<file path="config.mk">
export PLATFORM = ihp-sg13g2
export DESIGN_NAME = mem_access_unit
export DESIGN_NICKNAME = d
export VERILOG_FILES = /design/src/rtl/mem_access_unit.sv
export SDC_FILE = /design/constraint.sdc
export NUM_CORES = 1
export LEC_CHECK = 0
export BUFFER_PORTS_ARGS = -buffer_cell sg13g2_buf_2
export CAP_MARGIN = 20
export CORE_MARGIN = 35
export CORE_UTILIZATION = 30
export DETAILED_ROUTE_END_ITERATION = 8
export SYNTH_ARGS = -nofsm -noshare
export SYNTH_HDL_FRONTEND = slang
export SYNTH_SLANG_ARGS = --single-unit
</file>
<file path="constraint.sdc">
create_clock -name clk -period 1.5 [get_ports clk]
set_clock_uncertainty 0.1 [all_clocks]
set_input_delay 0.3 -clock clk [delete_from_list [all_inputs] [get_ports clk]]
set_output_delay 0.3 -clock clk [all_outputs]
set_load 0.01 [all_outputs]
</file>
<file path="src/rtl/mem_access_unit.sv">
// Memory stage access unit: turns EX/M load/store requests into a single
// outstanding memory handshake and presents the results to the M/WB register.
module mem_access_unit #(
    parameter int unsigned TIMEOUT = 255
) (
    input  logic        clk,
    input  logic        reset,
    input  logic        in_valid,
    input  logic        is_load,
    input  logic        is_store,
    input  logic        is_byte,
    input  logic        reg_write,
    input  logic [31:0] addr,
    input  logic [31:0] alu_result,
    input  logic [31:0] store_data,
    input  logic [4:0]  rgD_index_in,
    output logic        stall,
    output logic        mem_req,
    output logic        mem_we,
    output logic [31:0] mem_addr,
    output logic [3:0]  mem_be,
    output logic [31:0] mem_wdata,
    input  logic        mem_ack,
    input  logic [31:0] mem_rdata,
    output logic        wb_valid,
    output logic        wb_reg_write,
    output logic        wb_sel_mem,
    output logic [31:0] mem_data_out,
    output logic [31:0] data_out,
    output logic [4:0]  rgD_index_out,
    output logic        fault,
    output logic [31:0] fault_addr
);

    typedef enum logic {IDLE, BUSY} state_t;

    state_t state, state_next;

    logic [7:0]  wait_cnt;
    logic        timeout_hit;

    logic        accept, misalign, alu_pass, ack_done, timed_out;

    logic [31:0] c_addr;
    logic [31:0] c_alu;
    logic        c_load;
    logic        c_byte;
    logic        c_reg_write;
    logic [4:0]  c_rd;

    logic [3:0]  be_next;
    logic [31:0] wdata_next;
    logic [7:0]  rd_byte;

    // The access is abandoned in the TIMEOUT-th BUSY cycle without an ack.
    assign timeout_hit = (wait_cnt == 8'(TIMEOUT - 1));

    always_ff @(posedge clk or negedge reset) begin
        if (!reset) state <= IDLE;
        else        state <= state_next;
    end

    // NOTE: every signal gets a default before the case so no latch can be inferred.
    always_comb begin
        state_next = state;
        stall      = 1'b0;
        accept     = 1'b0;
        misalign   = 1'b0;
        alu_pass   = 1'b0;
        ack_done   = 1'b0;
        timed_out  = 1'b0;
        case (state)
            IDLE: begin
                if (in_valid) begin
                    if (is_load || is_store) begin
                        if (is_byte || (addr[1:0] == 2'b00)) begin
                            accept     = 1'b1;
                            stall      = 1'b1;
                            state_next = BUSY;
                        end else begin
                            misalign = 1'b1;
                        end
                    end else begin
                        alu_pass = 1'b1;
                    end
                end
            end
            BUSY: begin
                if (mem_ack) begin
                    ack_done   = 1'b1;
                    state_next = IDLE;
                end else if (timeout_hit) begin
                    timed_out  = 1'b1;
                    state_next = IDLE;
                end else begin
                    stall = 1'b1;
                end
            end
            default: state_next = IDLE;
        endcase
    end

    // Byte stores put the byte on every lane and enable only the addressed one.
    always_comb begin
        be_next    = 4'hF;
        wdata_next = 32'h0;
        if (is_store) begin
            if (is_byte) begin
                be_next    = 4'b0001 << addr[1:0];
                wdata_next = {4{store_data[7:0]}};
            end else begin
                wdata_next = store_data;
            end
        end
    end

    assign rd_byte = mem_rdata[{c_addr[1:0], 3'b000} +: 8];

    // NOTE: sequential state uses non-blocking assignments so every register
    // samples pre-edge values regardless of statement order.
    always_ff @(posedge clk or negedge reset) begin
        if (!reset) begin
            wait_cnt      <= '0;
            c_addr        <= '0;
            c_alu         <= '0;
            c_load        <= 1'b0;
            c_byte        <= 1'b0;
            c_reg_write   <= 1'b0;
            c_rd          <= '0;
            mem_req       <= 1'b0;
            mem_we        <= 1'b0;
            mem_addr      <= '0;
            mem_be        <= '0;
            mem_wdata     <= '0;
            wb_valid      <= 1'b0;
            wb_reg_write  <= 1'b0;
            wb_sel_mem    <= 1'b0;
            mem_data_out  <= '0;
            data_out      <= '0;
            rgD_index_out <= '0;
            fault         <= 1'b0;
            fault_addr    <= '0;
        end else begin
            wb_valid <= alu_pass | misalign | ack_done | timed_out;
            fault    <= misalign | timed_out;

            if (accept) begin
                wait_cnt    <= '0;
                c_addr      <= addr;
                c_alu       <= alu_result;
                c_load      <= is_load;
                c_byte      <= is_byte;
                c_reg_write <= reg_write;
                c_rd        <= rgD_index_in;
                mem_req     <= 1'b1;
                mem_we      <= is_store;
                mem_addr    <= {addr[31:2], 2'b00};
                mem_be      <= be_next;
                mem_wdata   <= wdata_next;
            end

            if (state == BUSY && !mem_ack && !timeout_hit)
                wait_cnt <= wait_cnt + 8'd1;

            if (ack_done || timed_out) begin
                wait_cnt <= '0;
                mem_req  <= 1'b0;
                mem_we   <= 1'b0;
            end

            if (alu_pass || misalign) begin
                wb_reg_write  <= alu_pass & reg_write;
                wb_sel_mem    <= 1'b0;
                data_out      <= alu_result;
                rgD_index_out <= rgD_index_in;
            end

            if (misalign) fault_addr <= addr;

            if (ack_done) begin
                wb_reg_write  <= c_reg_write & c_load;
                wb_sel_mem    <= c_load;
                data_out      <= c_alu;
                rgD_index_out <= c_rd;
                if (c_load)
                    mem_data_out <= c_byte ? {24'h0, rd_byte} : mem_rdata;
            end

            if (timed_out) begin
                wb_reg_write  <= 1'b0;
                wb_sel_mem    <= 1'b0;
                data_out      <= c_alu;
                rgD_index_out <= c_rd;
                fault_addr    <= c_addr;
            end
        end
    end

endmodule

</file>
# Word level (Yosys, flattened, before mapping)
# Index checks and enable logic that the tools add are counted.
# W data, S select, Z words.
[op_classes] add_sub_neg=1 n_eq_ne=1 shift=2 n_mux=45 bitwise=7 n_reduce_logical=14
[ops] op="$mux W32" count=8
[ops] op="$shiftx A32 B6 Y8" count=1
[ops] op="$mux W1" count=28
[ops] op="$mux W8" count=3
[ops] op="$mux W5" count=3
[ops] op="$add A8 B1 Y8 const B" count=1
[ops] op="$eq A8 B8 Y1 const B" count=1
[ops] op="$mux W4" count=2
[ops] op="$reduce_bool A3 Y1" count=2
[ops] op="$logic_or A1 B1 Y1" count=4
[ops] op="$or A1 B1 Y1" count=4
[ops] op="$reduce_bool A2 Y1" count=2
[ops] op="$shl A1 B2 Y4 const A" count=1
[ops] op="$and A1 B1 Y1" count=2
[ops] op="$logic_and A1 B1 Y1" count=2
[ops] op="$logic_not A1 Y1" count=2
[ops] op="$logic_not A2 Y1" count=1
[ops] op="$pmux W1 S2" count=1
[ops] op="$reduce_and A2 Y1" count=1
[ops] op="$not A1 Y1" count=1
[totals] ff_bits=254 inputBits=141 out_inout_bits=176

# Logic depth before layout (Yosys ltp)
[logic_depth] word_depth=10 depth_mapped=10

# Worst setup path after synthesis
# No wires, ideal clock.
[synth_timing] kind="input port to flip-flop" startpoint="in addr[1]" endpoint="reg data_out[13]" arrival_ns=1.130 required_ns=1.278 path_slack_ns=0.148 cell_stages=9 n_path_buf=4 path_cell_list="buf_8 nor2_1 nor2_2 o21ai_1 buf_2 buf_8 buf_8 mux2_1 mux2_1"
[synth_between] elab_chain_len=8
[synth_rtl] element="start, declared" line="13" rtl="input logic [31:0] addr,"
[synth_rtl] element="$logic_not A2 Y1" line="76" rtl="if (is_byte || (addr[1:0] == 2'b00)) begin"
[synth_rtl] element="$logic_or A1 B1 Y1" line="76"
[synth_rtl] element="$mux W1" line="76"
[synth_rtl] element="$mux W1" line="75" rtl="if (is_load || is_store) begin"
[synth_rtl] element="$mux W1" line="74" rtl="if (in_valid) begin"
[synth_rtl] element="$mux W1" line="72" rtl="case (state)"
[synth_rtl] element="$logic_or A1 B1 Y1" line="171" rtl="if (alu_pass || misalign) begin"
[synth_rtl] element="$reduce_bool A3 Y1 (no source line)"
[synth_rtl] element="end signal, assigned" line="174" rtl="data_out <= alu_result;"
[synth_rtl] element="end signal, assigned" line="183" rtl="data_out <= c_alu;"
[synth_rtl] element="end signal, assigned" line="192" rtl="data_out <= c_alu;"
[synth_rtl] element="end, declared" line="29" rtl="output logic [31:0] data_out,"
# No other way between the ends.
# A chain may end at the register's enable or synchronous reset.

# Worst setup path after layout
[layout_timing] startpoint="reg wait_cnt[4]" endpoint="out stall"
[layout_between] elab_chain_len=4
[layout_rtl] element="start, declared" line="39" rtl="logic [7:0] wait_cnt;"
[layout_rtl] element="start signal, assigned" line="163" rtl="wait_cnt <= wait_cnt + 8'd1;"
[layout_rtl] element="$eq A8 B8 Y1" line="56" rtl="assign timeout_hit = (wait_cnt == 8'(TIMEOUT - 1));"
[layout_rtl] element="$mux W1" line="92" rtl="end else if (timeout_hit) begin"
[layout_rtl] element="$mux W1" line="89" rtl="if (mem_ack) begin"
[layout_rtl] element="$pmux W1 S2" line="72"
[layout_rtl] element="end, declared" line="17" rtl="output logic stall,"
# No other way between the ends.

==> results.json <==
{
  "vdd_drop_max_mv": 8.40,
  "drv_fanout": 0,
  "swShare": 0.215,
  "synth_top_area_share": 0.589,
  "taps": 0,
  "antenna_found_initial": 0,
  "via_per_inst": 5.95,
  "worst_slack_ps": 93.9,
  "routed_wl_mm": 50.3,
  "n_antenna_cell": 0,
  "final_area_sq_um": 23600,
  "synthesis.area_sq_um": 18600,
  "power_mw": 19.2,
  "crit_arrival_ps": 1010,
  "die_h_um": 319,
  "drive_gt1_frac": 0.335,
  "yosysWarningCount": 1,
  "die_x_um": 319,
  "worstSetupPathType": "reg -> out",
  "dp_slack_ps": -121,
  "rows": 65,
  "gp_congestion": 0.582,
  "cts_tree": "built",
  "pwr-share-clk": 0.241,
  "grt_pass1_vias": 8502,
  "final_core_util": 0.386,
  "slew_headroom": 0.850,
  "switchingPower_mw": 4.14,
  "cts_sinks": 224,
  "fin_crit_sh": 0.937,
  "drc": 0,
  "worstSetupEndpointType": "primary output",
  "synthFlopType": "dfrbpq_1",
  "coreArea_sq_um": 61100,
  "wl_metal4_um": 931,
  "leakagePower_nw": 2510,
  "yosysUniqueCellTypes": 30,
  "root_buffer": "buf_8",
  "synth_area_leaders": "dfrbpq_1 (59%), mux2_1 (15%), o21ai_1 (6.7%), a22oi_1 (3.1%), nand2_1 (2.6%)",
  "synth_top_cell_by_area": "dfrbpq_1",
  "maxSlewViolCount": 0,
  "io-pin-count": 317,
  "netlist_instances": 913,
  "htreeDepth": 2,
  "insertion_delay_ps": 300,
  "hold_buffers": 0,
  "hold_violations": 0,
  "maxCapViolations": 0,
  "synth_most_common_cell": "dfrbpq_1",
  "grt_max_degree": 9,
  "metal3WireLength_mm": 22.2,
  "place_area_sq_um": 22000,
  "p_comb_frac": 0.196,
  "p_int_mw": 15.1,
  "cts_buffer_depth": 3,
  "io_buffers": 314,
  "grt_setup_unrepaired": "true",
  "synthToLayoutAreaGrowth_pct": 26.6,
  "wire_per_inst_um": 37.8,
  "initial_core_util": 0.305,
  "path_clk_slew_ps": 30,
  "critPathMaxFanout": 3,
  "ant_nets": 0,
  "netlist_top_cells_count": "dfrbpq_1 (224), mux2_1 (151), o21ai_1 (137)",
  "power.density_nw_per_um2": 816,
  "die_area_sq_um": 102000,
  "max_freq_mhz": 711,
  "syn_area_per_cell_sq_um": 20.4,
  "vias": 7926,
  "drt_pass1_iterations": 5,
  "ys_seq_area_frac": 0.589,
  "grt_overflow_total": 0,
  "p_seq_frac": 0.563,
  "status": "finished clean",
  "detailed_place_hpwl_mm": 41.7,
  "nFillCells": 3759,
  "ys_seq_elements": 224,
  "grt_first_pass_wirelength_mm": 70.5,
  "drtIter0Drc": 410,
  "nets": 1474,
  "timing.final.crit_period_ps": 1410,
  "route.layer.metal2.wl_mm": 27.2,
  "crit_required_ps": 1100,
  "grt_usage": 0.0618,
  "start_kind": "register",
  "worstMarginPinSlew_ps": 376,
  "worstHoldPathType": "in -> reg",
  "cts_buffers": 33,
  "final-setup-viol-count": 0
}
state kept, by name, summed over array words and instances (netlist names), 4 cells and up:
signal,cells
c_addr,32
c_alu,32
data_out,32
fault_addr,32
mem_data_out,32
mem_wdata,32
wait_cnt,8
c_rd,5
rgD_index_out,5
mem_be,4
per-stage QoR:
| stage | instances | setup TNS (ps) | hold slack [ps] |
|---|---|---|---|
| 2_1_floorplan | 914 | 0 | 163 |
| 3_3_place_gp | 1282 | -9510 | 172 |
| 3_5_place_dp | 1282 | -6640 | 175 |
| 4_1_cts | 1322 | 0 | 39.5 |
| 5_1_grt | 1331 | -31.9 | 31.3 |
| 6_report | 1331 | 0 | 77.1 |
routing by layer:
layer   GRT usage  vias up  share of wire
Metal5          0        -              0
Metal4   0.000657        0          0.019
Metal3     0.0987      118           0.44
Metal2      0.153     3713           0.54
Metal1          -     4095              -
power groups by stage:
stage | registers (mW) | clock network [mW] | logic [mW]
floorplan | 11.0 | 0 | 1.69
global placement | 10.9 | 0 | 3.73
finish | 10.8 | 4.63 | 3.77
detailed placement | 10.9 | 0 | 3.79
global route | 11.0 | 4.93 | 4.10
CTS | 10.9 | 4.72 | 3.80
area by class of cell:
cell class,instances,area [sq um],share of cell area
repair buffers,485,4660,0.198
flip-flops and latches,224,11000,0.466
clock buffers,33,1390,0.0589
inverters,62,337,0.0143
multi-input cells,525,6180,0.262
tie cells,2,14.5,0.000616
placed cells by master, fill, tap and decap left out, types with 2 or more instances in the layout:
cell,count
nor2_1,10
nor4_1,2
a21oi_1,4
nand2b_1,26
buf_16,29
and2_1,10
nor2_2,2
inv_1,62
tielo,2
dfrbpq_2,5
nor2b_2,2
xor2_1,2
dfrbpq_1,219
xnor2_1,6
buf_4,20
nand4_1,2
nor2b_1,25
mux2_1,151
buf_2,359
buf_1,86
buf_8,24
o21ai_1,137
nand3_1,12
nand2_1,66
or2_1,4
nor3_1,4
a22oi_1,53
path summary, 6_finish.rpt:
path	from	end	slack, ps	depth (start not counted)
min reg2reg	mem_wdata[17]	mem_wdata[17]	180	2
min	mem_rdata[26]	mem_data_out[26]	80	3
max	wait_cnt[4]	stall	90	4
min in group asynchronous	reset	c_addr[17]	290	2
max reg2reg	state	mem_wdata[10]	100	12
max in group asynchronous	reset	c_alu[3]	660	4
timing repair:
action / 4_1_cts / 5_1_grt
setup endpoints to repair: 1 / 59
pin swaps: 2 / 4
hold endpoints to repair: 0 / 0
resized for setup: 3 / 10
setup buffers: 7 / 10
worst max-delay path, stage by stage, from the launching register on:
cell and delay (ps):
dfrbpq_2 190, nand4_1 170, nor3_2 130, o21ai_1 110
buf_2 110
logic make-up (layout without fill, tap and decap cells):
kind of cell           Yosys count  in the layout  synth area share
AO/OA/AOI/OAI                  195            195             0.100
XOR/XNOR                         8              8           0.00624
buffers and inverters          163            580            0.0792
flip-flops                     224            224             0.589
multiplexers                   151            151             0.147
other                            1              2          0.000390
AND/OR/NAND/NOR                171            171            0.0774
No activity file was read; power rests on OpenSTA's default activity.
